[config.mk]
export PLATFORM = ihp-sg13g2
export DESIGN_NAME = cv32e40p_clock_gate_ctrl
export DESIGN_NICKNAME = d
export VERILOG_FILES = /design/src/rtl/cv32e40p_cg_pkg.sv /design/src/rtl/cv32e40p_cg_chan.sv /design/src/rtl/cv32e40p_clock_gate.sv /design/src/rtl/cv32e40p_clock_gate_ctrl.sv
export SDC_FILE = /design/constraint.sdc
export NUM_CORES = 1
export LEC_CHECK = 0
export BUFFER_PORTS_ARGS = -buffer_cell sg13g2_buf_2
export CORE_UTILIZATION = 30
export DETAILED_ROUTE_END_ITERATION = 12
export GPL_TIMING_DRIVEN = 0
export PLACE_DENSITY = 0.52
export SETUP_SLACK_MARGIN = 0.1
export SYNTH_ARGS = -nofsm -noshare
export SYNTH_HDL_FRONTEND = slang
export SYNTH_SLANG_ARGS = --single-unit
[constraint.sdc]
create_clock -name clk_i -period 4.72 [get_ports clk_i]
set_input_delay 0.708 -clock clk_i [delete_from_list [all_inputs] [get_ports clk_i]]
set_output_delay 0.708 -clock clk_i [all_outputs]
set_load 0.005 [all_outputs]
[src/rtl/cv32e40p_cg_pkg.sv]
// Shared types and helpers for the automatic clock-gating controller.
// Imported by the per-channel FSM and the top-level controller.
package cv32e40p_cg_pkg;

   typedef enum logic [1:0] {
      CG_ON    = 2'd0,
      CG_COUNT = 2'd1,
      CG_OFF   = 2'd2,
      CG_WAKE  = 2'd3
   } cg_state_e;

   localparam int unsigned WAKE_CYCLES_DFLT = 2;

   // Wake counter must hold 0..WAKE_CYCLES-1 for any channel configuration.
   function automatic int unsigned wake_width(input int unsigned wake_cycles);
      return (wake_cycles < 2) ? 1 : $clog2(wake_cycles + 1);
   endfunction

   localparam int unsigned WAKE_W = wake_width(WAKE_CYCLES_DFLT);

endpackage

[src/rtl/cv32e40p_cg_chan.sv]
// One gating channel: idle counter, wake warm-up counter and the 4-state FSM.
// The enable is registered so the gate cell always sees a clean flop output.
module cv32e40p_cg_chan
   import cv32e40p_cg_pkg::*;
#(
   parameter int unsigned CNT_W       = 8,
   parameter int unsigned WAKE_CYCLES = WAKE_CYCLES_DFLT
) (
   input  logic             clk,
   input  logic             rst_n,
   input  logic             force_on,
   input  logic [CNT_W-1:0] idle_thresh,
   input  logic             busy,
   input  logic             wake_req,
   output logic             en,
   output logic             gated,
   output logic             wake_ack
);

   localparam int unsigned WCW = wake_width(WAKE_CYCLES);
   localparam logic [WCW-1:0] WAKE_LAST = WCW'(WAKE_CYCLES - 1);

   cg_state_e        state_q, state_d;
   logic [CNT_W-1:0] cnt_q, cnt_d;
   logic [WCW-1:0]   wcnt_q, wcnt_d;
   logic             en_q;
   logic             active;
   logic [CNT_W:0]   cnt_inc;

   assign active  = busy | wake_req | force_on;
   // One bit wider than the counter so the threshold compare never sees a wrap.
   assign cnt_inc = {1'b0, cnt_q} + (CNT_W + 1)'(1);

   always_ff @(posedge clk or negedge rst_n) begin
      if (!rst_n) begin
         state_q <= CG_ON;
         cnt_q   <= '0;
         wcnt_q  <= '0;
         en_q    <= 1'b1;
      end else begin
         state_q <= state_d;
         cnt_q   <= cnt_d;
         wcnt_q  <= wcnt_d;
         en_q    <= (state_d != CG_OFF);
      end
   end

   always_comb begin
      state_d = state_q;
      cnt_d   = cnt_q;
      wcnt_d  = wcnt_q;
      unique case (state_q)
         CG_ON: begin
            cnt_d = '0;
            if (!active && idle_thresh == CNT_W'(1)) begin
               state_d = CG_OFF;
            end else if (!active && idle_thresh > CNT_W'(1)) begin
               state_d = CG_COUNT;
               cnt_d   = CNT_W'(1);
            end
         end
         CG_COUNT: begin
            if (active || idle_thresh == '0) begin
               state_d = CG_ON;
               cnt_d   = '0;
            end else if (cnt_inc >= {1'b0, idle_thresh}) begin
               state_d = CG_OFF;
               cnt_d   = '0;
            end else begin
               cnt_d = cnt_inc[CNT_W-1:0];
            end
         end
         CG_OFF: begin
            if (active) begin
               state_d = CG_WAKE;
               wcnt_d  = '0;
            end
         end
         CG_WAKE: begin
            // Inputs are ignored here: once started, a wake always completes.
            if (wcnt_q == WAKE_LAST) begin
               state_d = CG_ON;
               wcnt_d  = '0;
            end else begin
               wcnt_d = wcnt_q + WCW'(1);
            end
         end
         default: state_d = CG_ON;
      endcase
   end

   assign en       = en_q;
   assign gated    = (state_q == CG_OFF);
   assign wake_ack = wake_req & ((state_q == CG_ON) | (state_q == CG_COUNT));

endmodule

[src/rtl/cv32e40p_clock_gate.sv]
// Latch-based glitch-free clock gate: enable is captured only while clk_i is low.
// scan_cg_en_i forces the gate open regardless of the functional enable.
module cv32e40p_clock_gate (
   input  logic clk_i,
   input  logic en_i,
   input  logic scan_cg_en_i,
   output logic clk_o
);

   logic en_latch;

   always_latch begin
      if (!clk_i) begin
         en_latch = en_i | scan_cg_en_i;
      end
   end

   assign clk_o = clk_i & en_latch;

endmodule

[src/rtl/cv32e40p_clock_gate_ctrl.sv]
// Multi-channel automatic clock-gating controller: one FSM plus one gate cell
// per channel, sharing force_on_i, scan_cg_en_i and the idle threshold.
module cv32e40p_clock_gate_ctrl
   import cv32e40p_cg_pkg::*;
#(
   parameter int unsigned NUM_CH      = 4,
   parameter int unsigned CNT_W       = 8,
   parameter int unsigned WAKE_CYCLES = WAKE_CYCLES_DFLT
) (
   input  logic              clk_i,
   input  logic              rst_ni,
   input  logic              scan_cg_en_i,
   input  logic              force_on_i,
   input  logic [CNT_W-1:0]  idle_thresh_i,
   input  logic [NUM_CH-1:0] busy_i,
   input  logic [NUM_CH-1:0] wake_req_i,
   output logic [NUM_CH-1:0] wake_ack_o,
   output logic [NUM_CH-1:0] gated_o,
   output logic [NUM_CH-1:0] clk_o
);

   logic [NUM_CH-1:0] en;

   for (genvar g = 0; g < NUM_CH; g++) begin : g_chan
      cv32e40p_cg_chan #(
         .CNT_W       (CNT_W),
         .WAKE_CYCLES (WAKE_CYCLES)
      ) u_chan (
         .clk         (clk_i),
         .rst_n       (rst_ni),
         .force_on    (force_on_i),
         .idle_thresh (idle_thresh_i),
         .busy        (busy_i[g]),
         .wake_req    (wake_req_i[g]),
         .en          (en[g]),
         .gated       (gated_o[g]),
         .wake_ack    (wake_ack_o[g])
      );

      cv32e40p_clock_gate u_gate (
         .clk_i        (clk_i),
         .en_i         (en[g]),
         .scan_cg_en_i (scan_cg_en_i),
         .clk_o        (clk_o[g])
      );
   end

endmodule

==> Word-level counts from Yosys, hierarchy flattened <==
Cells that the tools add are included.
{ "totals": {"ff_bits": 52, "latchBits": 4, "inputBits": 20, "output_inout_bits": 12, "elab_cells": 179} }
{ "op_classes": {"addsub": 8, "order_cmp": 5, "eq_ne": 25, "mux": 64, "n_bitwise": 24, "n_reduce_logical": 33} }
{ "ops": {"columns": ["cell", "n"], "rows": [
  ["2-to-1 mux 8 bit", 12],
  ["2-to-1 mux 2 bit", 32],
  ["one-hot mux 8 bit (2 select lines)", 4],
  ["adder 8 x 1 -> 9 bit (second input constant)", 4],
  [">= comparator 9 x 8 -> 1 bit", 4],
  ["one-hot mux 2 bit (4 select lines)", 4],
  ["== test 2 x 1 -> 1 bit (second input constant)", 8],
  ["== test 2 bit (second input constant)", 8],
  ["!= test 2 bit (second input constant)", 8],
  ["OR 1 bit", 16],
  ["one-hot mux 2 bit (2 select lines)", 4],
  ["nonzero test 2 bit", 8],
  ["adder 2 x 1 -> 2 bit (second input constant)", 4],
  ["bitwise AND 1 bit", 8],
  ["== test 8 x 1 -> 1 bit (second input constant)", 1],
  ["> comparator 8 x 1 -> 1 bit (second input constant)", 1],
  ["logical AND 1 bit", 8],
  ["zero test 2 bit", 4],
  ["zero test 8 bit", 1],
  ["2-to-1 mux 1 bit", 8],
  ["AND reduction 2 bit", 4],
  ["zero test 1 bit", 4],
  ["logical OR 1 bit", 4]
]} }

==> Longest topological paths before layout <==
Gate-level depths: netlist of the first run.
{ "logic_depth": {"depth_word": 8, "depth_mapped": 12, "depth_no_buf": 8} }

==> Modules after synthesis <==
A second synthesis of the first run with hierarchy kept.
{ "hier_totals": {"cells_unflattened": 665, "hier_area_um2": 8680.9} }
{ "by_module_without_submodules": {"columns": ["module", "instances", "cells_per_inst", "area_each_um2", "seq_area_each_um2"], "rows": [
  ["cv32e40p_cg_chan (g_chan[0].u_chan ...)", 3, 150, 1999.1, 636.9],
  ["cv32e40p_cg_chan (g_chan[3].u_chan)", 1, 199, 2465.8, 636.9],
  ["cv32e40p_clock_gate", 4, 4, 54.4, 0.0]
]} }

==> results of run 1 <==
-- flip-flops by register name (all words and copies together), names as in the netlist --
signal / flops
g_chan.u_chan.cnt_q: 32
g_chan.u_chan.state_q: 8
g_chan.u_chan.wcnt_q: 8
g_chan.u_gate.en_latch: 4
g_chan.u_chan.en: 4
-- cell usage in the layout, fill, tap and decap left out --
cell type and count:
sg13g2_nand2b_1 23, sg13g2_nor4_2 1, sg13g2_o21ai_1 62, sg13g2_nor3_1 20, sg13g2_nor2_1 39, sg13g2_xnor2_1 4
sg13g2_inv_2 1, sg13g2_buf_2 36, sg13g2_nand3b_1 5, sg13g2_a22oi_1 10, sg13g2_a21oi_2 2, sg13g2_or3_1 9
sg13g2_dllrq_1 4, sg13g2_and2_1 16, sg13g2_a21o_2 1, sg13g2_and4_1 7, sg13g2_a21o_1 19, sg13g2_buf_4 9
sg13g2_buf_1 84, sg13g2_or4_1 2, sg13g2_xor2_1 4, sg13g2_buf_16 2, sg13g2_nor2b_1 13, sg13g2_buf_8 21
sg13g2_a221oi_1 16, sg13g2_tiehi 4, sg13g2_a21oi_1 46, sg13g2_nand2_1 40, sg13g2_nand4_1 10, sg13g2_nor4_1 10
sg13g2_inv_1 32, sg13g2_dfrbpq_1 52, sg13g2_and3_1 4, sg13g2_or2_1 13, sg13g2_nand3_1 13
-- area by class of cell --
| type | count | area (µm²) | area share |
|---|---|---|---|
| Multi-Input combinational cell | 389 | 3780 | 0.455 |
| Sequential cell | 56 | 2660 | 0.321 |
| Buffer | 68 | 782 | 0.0941 |
| Timing Repair Buffer | 64 | 506 | 0.0609 |
| Clock buffer | 20 | 365 | 0.0439 |
| Inverter | 33 | 181 | 0.0218 |
| Tie cell | 4 | 29.0 | 0.00349 |
-- report_power, final --
group	switching (µW)	total [µW]	internal, µW
clock network	157	404	246
logic	162	270	108
registers	10.9	701	690
total	330	1370	1040
-- kinds of logic (layout without fill, tap and decap cells) --
kind of cell	Yosys count	after routing
xor gates and xnor gates	8	8
other	1	4
AOI/OAI and AO/OA	156	156
DFF	52	52
buffers and inverters	101	185
and+or+nand+nor	225	225
latches	4	4
-- path summary, 6_finish.rpt --
| check | to | cells past startpoint | slack, ns | from |
|---|---|---|---|---|
| hold / removal | g_chan[3].u_gate.en_latch | 1 | 0.26 | g_chan[3].u_chan.en |
| setup / recovery | clk_o[3] | 3 | 0.97 | g_chan[3].u_gate.en_latch |
| min in group asynchronous | g_chan[2].u_chan.state_q[0] | 3 | 0.94 | rst_ni |
| setup reg to reg | g_chan[2].u_gate.en_latch | 1 | 2.15 | g_chan[2].u_chan.en |
| max in group asynchronous | g_chan[1].u_chan.wcnt_q[0] | 3 | 3.59 | rst_ni |
| hold reg to reg | g_chan[3].u_gate.en_latch | 1 | 0.26 | g_chan[3].u_chan.en |
-- per-layer routing --
layer | vias to the layer above | share of wire
Metal5 | - | 0.0023
Metal4 | 3 | 0.052
Metal3 | 149 | 0.42
Metal2 | 1821 | 0.53
Metal1 | 2097 | -
-- stage by stage --
step | util | cells | area, µm² | setup WS, ns | hold WS, ns
floorplan | - | 550 | 7440 | 1.30 | 0.251
global placement | 0.316 | 577 | 7680 | 1.24 | 0.255
detailed placement | 0.328 | 618 | 7980 | 1.24 | 0.257
CTS | 0.342 | 634 | 8310 | 0.946 | 0.265
global route | 0.342 | 634 | 8310 | 0.919 | 0.266
finish | 0.342 | 634 | 8310 | 0.970 | 0.262
==> impl_metrics.xml, run 1 <==
<?xml version="1.0" encoding="UTF-8"?>
<metrics>
  <group name="run_status">
    <metric name="run_status" unit="">complete, no violations</metric>
  </group>
  <group name="floorplan">
    <metric name="initial_utilization" unit="">0.305</metric>
    <metric name="core.rowCount" unit="">41</metric>
    <metric name="width_of_the_die" unit="µm">192</metric>
    <metric name="ioPinCount" unit="">32</metric>
    <metric name="core" unit="mm²">0.0243</metric>
    <metric name="die_height" unit="µm">192</metric>
    <metric name="number_of_tap_cells_inserted" unit="">0</metric>
    <metric name="fp.dieArea" unit="mm²">0.0370</metric>
  </group>
  <group name="detailed_routing">
    <metric name="routed-wl-metal4" unit="µm">852</metric>
    <metric name="wl_metal3" unit="µm">6930</metric>
    <metric name="drt_first_iter_violations" unit="">197</metric>
    <metric name="metal2_routed_length" unit="µm">8650</metric>
    <metric name="drtAntennaViolNets" unit="">0</metric>
    <metric name="detailedRoute.firstPassIterationCount" unit="">4</metric>
    <metric name="detail_route.drc_violations" unit="">0</metric>
    <metric name="postRouteWirelength" unit="µm">16500</metric>
    <metric name="viasPerCell" unit="">6.42</metric>
    <metric name="routed-via-count" unit="">4070</metric>
    <metric name="route.detailed.wl_per_inst" unit="µm">26.0</metric>
  </group>
  <group name="sta">
    <metric name="setup_violations" unit="">0</metric>
    <metric name="grt_setup_unrepaired" unit="">no</metric>
    <metric name="fin_skew" unit="ns">0.00369</metric>
    <metric name="drv_slew" unit="">0</metric>
    <metric name="maxSlewHeadroom" unit="">0.875</metric>
    <metric name="worst-slew-pin-transition" unit="ns">0.314</metric>
    <metric name="final.setup.tns" unit="ns">0</metric>
    <metric name="report.final.hold_viol_count" unit="">0</metric>
    <metric name="drv_fanout" unit="">0</metric>
  </group>
  <group name="power_and_ir_drop">
    <metric name="vdd_ir_drop_max" unit="V">0.00211</metric>
    <metric name="cellPowerDensity" unit="mW/mm²">165</metric>
    <metric name="leakage" unit="µW">1.03</metric>
    <metric name="power" unit="µW">1370</metric>
  </group>
  <group name="synth">
    <metric name="synthDominantCellAreaShare" unit="">0.343</metric>
    <metric name="yosys.area.top_type" unit="">sg13g2_dfrbpq_1</metric>
    <metric name="postSynthRegisterBits" unit="">56</metric>
    <metric name="synthFlopType" unit="">sg13g2_dfrbpq_1</metric>
    <metric name="synth_common_cells" unit="">sg13g2_o21ai_1, sg13g2_dfrbpq_1, sg13g2_a21oi_1</metric>
    <metric name="synth-simple-area-share" unit="">0.278</metric>
    <metric name="synth_compound_area_frac" unit="">0.216</metric>
    <metric name="post_synthesis_cell_area" unit="mm²">0.00742</metric>
    <metric name="synth.area.mux_share" unit="">0</metric>
    <metric name="synth.most_common_cell" unit="">sg13g2_o21ai_1</metric>
    <metric name="synthXorXnorAreaFrac" unit="">0.0157</metric>
    <metric name="yosysWarningCount" unit="">1</metric>
    <metric name="netlist-cell-type-count" unit="">35</metric>
    <metric name="synthesis.area_per_instance" unit="µm²">13.6</metric>
    <metric name="synthesis.instances" unit="">547</metric>
    <metric name="most_area_consuming_cells_after_synthesis" unit="">sg13g2_dfrbpq_1, sg13g2_o21ai_1, sg13g2_a21oi_1</metric>
    <metric name="main_combinational_cell_family_by_area_after_synthesis" unit="">simple AND/OR/NAND/NOR gates</metric>
  </group>
  <group name="layout">
    <metric name="fraction_of_layout_cells_with_a_size_suffix_above_1" unit="">0.115</metric>
    <metric name="nFillCells" unit="">1634</metric>
    <metric name="area_growth" unit="%">12.0</metric>
    <metric name="antenna_cells" unit="">0</metric>
    <metric name="design.final.nets" unit="">653</metric>
  </group>
  <group name="placed_design">
    <metric name="portBuffers" unit="">27</metric>
    <metric name="place.gp.congestion" unit="">0.458</metric>
    <metric name="hpwl_dp" unit="µm">12600</metric>
  </group>
  <group name="worst_setup_path">
    <metric name="worst_ep_arrival_time" unit="ns">3.04</metric>
    <metric name="worst-path-max-fanout" unit="">1</metric>
    <metric name="path_class" unit="">latch to primary output</metric>
    <metric name="crit_buf_inv" unit="">2</metric>
    <metric name="setup.worst_path.start_class" unit="">latch</metric>
    <metric name="critPathCaptureType" unit="">primary output</metric>
    <metric name="timing.critical_path.cells" unit="">and2_1, buf_1, buf_2</metric>
    <metric name="cell_class_contributing_the_biggest_share_of_worst_path_delay" unit="">latches</metric>
    <metric name="crit_path_max_incr_delay" unit="ns">0.23</metric>
    <metric name="slowest_stage" unit="">sg13g2_dllrq_1</metric>
    <metric name="cp_data_required_time" unit="ns">4.01</metric>
  </group>
  <group name="global_routing">
    <metric name="grt.total_usage" unit="">0.0616</metric>
    <metric name="grt_util_metal3" unit="">0.0921</metric>
    <metric name="grt-ovfl-total" unit="">0</metric>
    <metric name="use_metal4" unit="">0.00121</metric>
    <metric name="maximum_number_of_pins_on_one_net_before_global_route_repair" unit="">9</metric>
    <metric name="globalRoute.busiestLayer" unit="">Metal2</metric>
    <metric name="antenna_violations_before_repair" unit="">0</metric>
    <metric name="grt_first_pass_wirelength" unit="µm">25900</metric>
    <metric name="via_count_of_the_first_global_routing_pass" unit="">3990</metric>
    <metric name="grt.metal2_usage" unit="">0.160</metric>
  </group>
  <group name="clock_tree">
    <metric name="cts_hold_buffers" unit="">0</metric>
    <metric name="post_cts.repair.setup_buffers" unit="">0</metric>
    <metric name="clk_latency" unit="ns">0.24</metric>
    <metric name="clock_tree_from_tritoncts" unit="">built</metric>
    <metric name="clk_pin_slew_worst_paths" unit="ns">0.03</metric>
    <metric name="number_of_gates_resized_after_cts" unit="">0</metric>
  </group>
  <group name="run">
    <metric name="max_cap_violations" unit="">0</metric>
  </group>
  <group name="worst_hold_path">
    <metric name="min-delay-path-class" unit="">flop to latch</metric>
  </group>
</metrics>
No activity file was read; power rests on OpenSTA's default activity.
==> run 2: changes to the inputs <==
- PLACE_DENSITY: 0.52 -> 0.54
- clock period: 4.72 -> 3.11 ns (I/O delays scaled with it)
==> run 2 against run 1 <==
Compared with the run above:
- worst hold slack about the same
- design area did not move
- largest power group unchanged
- cell count unchanged
==> impl_metrics.xml, run 2 (synthesis gave the netlist of run 1 again) <==
<?xml version="1.0" encoding="UTF-8"?>
<metrics>
  <group name="sta">
    <metric name="report.final.hold_viol_count" unit="">0</metric>
    <metric name="post-route-worst-setup-slack" unit="ns">0.408</metric>
    <metric name="maxSlewHeadroom" unit="">0.876</metric>
    <metric name="final.setup.tns" unit="ns">0</metric>
    <metric name="grt_setup_unrepaired" unit="">no</metric>
    <metric name="worst-slew-pin-transition" unit="ns">0.310</metric>
    <metric name="drv_slew" unit="">0</metric>
    <metric name="drv_fanout" unit="">0</metric>
    <metric name="fin_skew" unit="ns">0.00289</metric>
    <metric name="setup_violations" unit="">0</metric>
  </group>
  <group name="power_and_ir_drop">
    <metric name="leakage" unit="µW">1.04</metric>
    <metric name="cellPowerDensity" unit="mW/mm²">251</metric>
    <metric name="power" unit="µW">2080</metric>
    <metric name="vdd_ir_drop_max" unit="V">0.00395</metric>
  </group>
  <group name="detailed_routing">
    <metric name="route.detailed.wl_per_inst" unit="µm">26.0</metric>
    <metric name="drt_first_iter_violations" unit="">236</metric>
    <metric name="viasPerCell" unit="">6.29</metric>
    <metric name="detail_route.drc_violations" unit="">0</metric>
    <metric name="drtAntennaViolNets" unit="">0</metric>
    <metric name="postRouteWirelength" unit="µm">16500</metric>
    <metric name="routed-via-count" unit="">3990</metric>
    <metric name="detailedRoute.firstPassIterationCount" unit="">4</metric>
  </group>
  <group name="worst_setup_path">
    <metric name="setup.worst_path.start_class" unit="">latch</metric>
    <metric name="worst-path-max-fanout" unit="">1</metric>
    <metric name="path_class" unit="">latch to primary output</metric>
    <metric name="r2r_start" unit="">g_chan[1].u_chan.cnt_q[2]</metric>
    <metric name="slowest_stage" unit="">sg13g2_dllrq_1</metric>
    <metric name="crit_buf_inv" unit="">2</metric>
    <metric name="cp_data_required_time" unit="ns">2.64</metric>
    <metric name="cell_class_contributing_the_biggest_share_of_worst_path_delay" unit="">latches</metric>
    <metric name="cp-startpoint" unit="">g_chan[0].u_gate.en_latch</metric>
    <metric name="worst-r2r-setup-slack" unit="ns">0.95</metric>
    <metric name="worst_ep_arrival_time" unit="ns">2.24</metric>
    <metric name="crit_path_max_incr_delay" unit="ns">0.22</metric>
    <metric name="timing.critical_path.cells" unit="">and2_1, buf_1, buf_2</metric>
    <metric name="critPathCaptureType" unit="">primary output</metric>
  </group>
  <group name="layout">
    <metric name="final_core_util" unit="">0.342</metric>
    <metric name="area_growth" unit="%">12.0</metric>
    <metric name="layout.cells.most_common_list" unit="">sg13g2_buf_1, sg13g2_o21ai_1, sg13g2_dfrbpq_1</metric>
    <metric name="antenna_cells" unit="">0</metric>
    <metric name="fraction_of_layout_cells_with_a_size_suffix_above_1" unit="">0.115</metric>
    <metric name="reg.largest.list" unit="">g_chan.u_chan.cnt_q: 32 flops, g_chan.u_chan.state_q: 8 flops, g_chan.u_chan.wcnt_q: 8 flops</metric>
    <metric name="final_common_cell" unit="">sg13g2_buf_1</metric>
    <metric name="design.final.nets" unit="">653</metric>
    <metric name="flip_flop_count_of_the_largest_register_after_layout" unit="">32</metric>
    <metric name="largest-register" unit="">g_chan.u_chan.cnt_q</metric>
    <metric name="nFillCells" unit="">1619</metric>
  </group>
  <group name="floorplan">
    <metric name="number_of_tap_cells_inserted" unit="">0</metric>
    <metric name="width_of_the_die" unit="µm">192</metric>
    <metric name="ioPinCount" unit="">32</metric>
    <metric name="fp.dieArea" unit="mm²">0.0370</metric>
    <metric name="initial_utilization" unit="">0.305</metric>
    <metric name="core.rowCount" unit="">41</metric>
    <metric name="core" unit="mm²">0.0243</metric>
    <metric name="die_height" unit="µm">192</metric>
  </group>
  <group name="global_routing">
    <metric name="grt_first_pass_wirelength" unit="µm">25700</metric>
    <metric name="grt.total_usage" unit="">0.0613</metric>
    <metric name="grt-ovfl-total" unit="">0</metric>
    <metric name="maximum_number_of_pins_on_one_net_before_global_route_repair" unit="">9</metric>
    <metric name="antenna_violations_before_repair" unit="">0</metric>
    <metric name="via_count_of_the_first_global_routing_pass" unit="">3884</metric>
  </group>
  <group name="placed_design">
    <metric name="post-place-ws" unit="ns">0.672</metric>
    <metric name="hpwl_dp" unit="µm">12700</metric>
    <metric name="portBuffers" unit="">27</metric>
    <metric name="place.gp.congestion" unit="">0.466</metric>
  </group>
  <group name="run">
    <metric name="max_cap_violations" unit="">0</metric>
  </group>
  <group name="clock_tree">
    <metric name="clk_pin_slew_worst_paths" unit="ns">0.03</metric>
    <metric name="number_of_gates_resized_after_cts" unit="">0</metric>
    <metric name="cts_hold_buffers" unit="">0</metric>
    <metric name="clock_tree_from_tritoncts" unit="">built</metric>
    <metric name="post_cts.repair.setup_buffers" unit="">0</metric>
    <metric name="clk_latency" unit="ns">0.24</metric>
  </group>
  <group name="run_status">
    <metric name="run_status" unit="">complete, no violations</metric>
  </group>
  <group name="worst_hold_path">
    <metric name="timing.hold.worst.start" unit="">g_chan[3].u_chan.en</metric>
    <metric name="min-delay-path-class" unit="">flop to latch</metric>
  </group>
</metrics>
==> run 2: routing by layer <==
metal	routed length [µm]	GRT usage	part of all wire	vias to the layer above
Metal5	0	0	0	-
Metal4	570	0.000121	0.035	0
Metal3	7240	0.0972	0.44	88
Metal2	8670	0.154	0.53	1816
Metal1	-	-	-	2086
==> run 2: cell type report <==
class	instances	area, µm²	area share
plain buffers	68	782	0.0941
clock buffers	20	365	0.0439
inverters	33	181	0.0218
multi-input cells	389	3780	0.455
flip-flops and latches	56	2660	0.321
tie cells	4	29.0	0.00349
repair buffers	64	506	0.0609
==> run 2: worst reg2reg max path, delay by kind of cell, from the launching register on <==
kind	cells	stage delay (ns)
compound gates	2	0.35
buf+inv	4	0.48
simple gates	6	1.01
flops	1	0.19
==> run 2: power breakdown <==
group	total, µW	internal (µW)	switching [µW]
registers	1060	1050	16.7
logic	412	164	248
clock network	606	373	232
==> run 2: per-stage QoR <==
stage | cell area [µm²] | instances | hold WS (ns)
2_1_floorplan | 7440 | 550 | 0.251
3_3_place_gp | 7680 | 577 | 0.255
3_5_place_dp | 7980 | 618 | 0.254
4_1_cts | 8310 | 634 | 0.262
5_1_grt | 8310 | 634 | 0.268
6_report | 8310 | 634 | 0.262
==> run 2: worst paths after layout <==
| kind | cells after the start | to |
|---|---|---|
| worst min register to register | 1 | g_chan[3].u_gate.en_latch |
| max in group asynchronous | 3 | g_chan[3].u_chan.state_q[0] |
| worst max register to register | 12 | g_chan[1].u_chan.en |
| min in group asynchronous | 3 | g_chan[2].u_chan.wcnt_q[0] |
| worst max-delay path | 3 | clk_o[0] |
| worst min-delay path | 1 | g_chan[3].u_gate.en_latch |
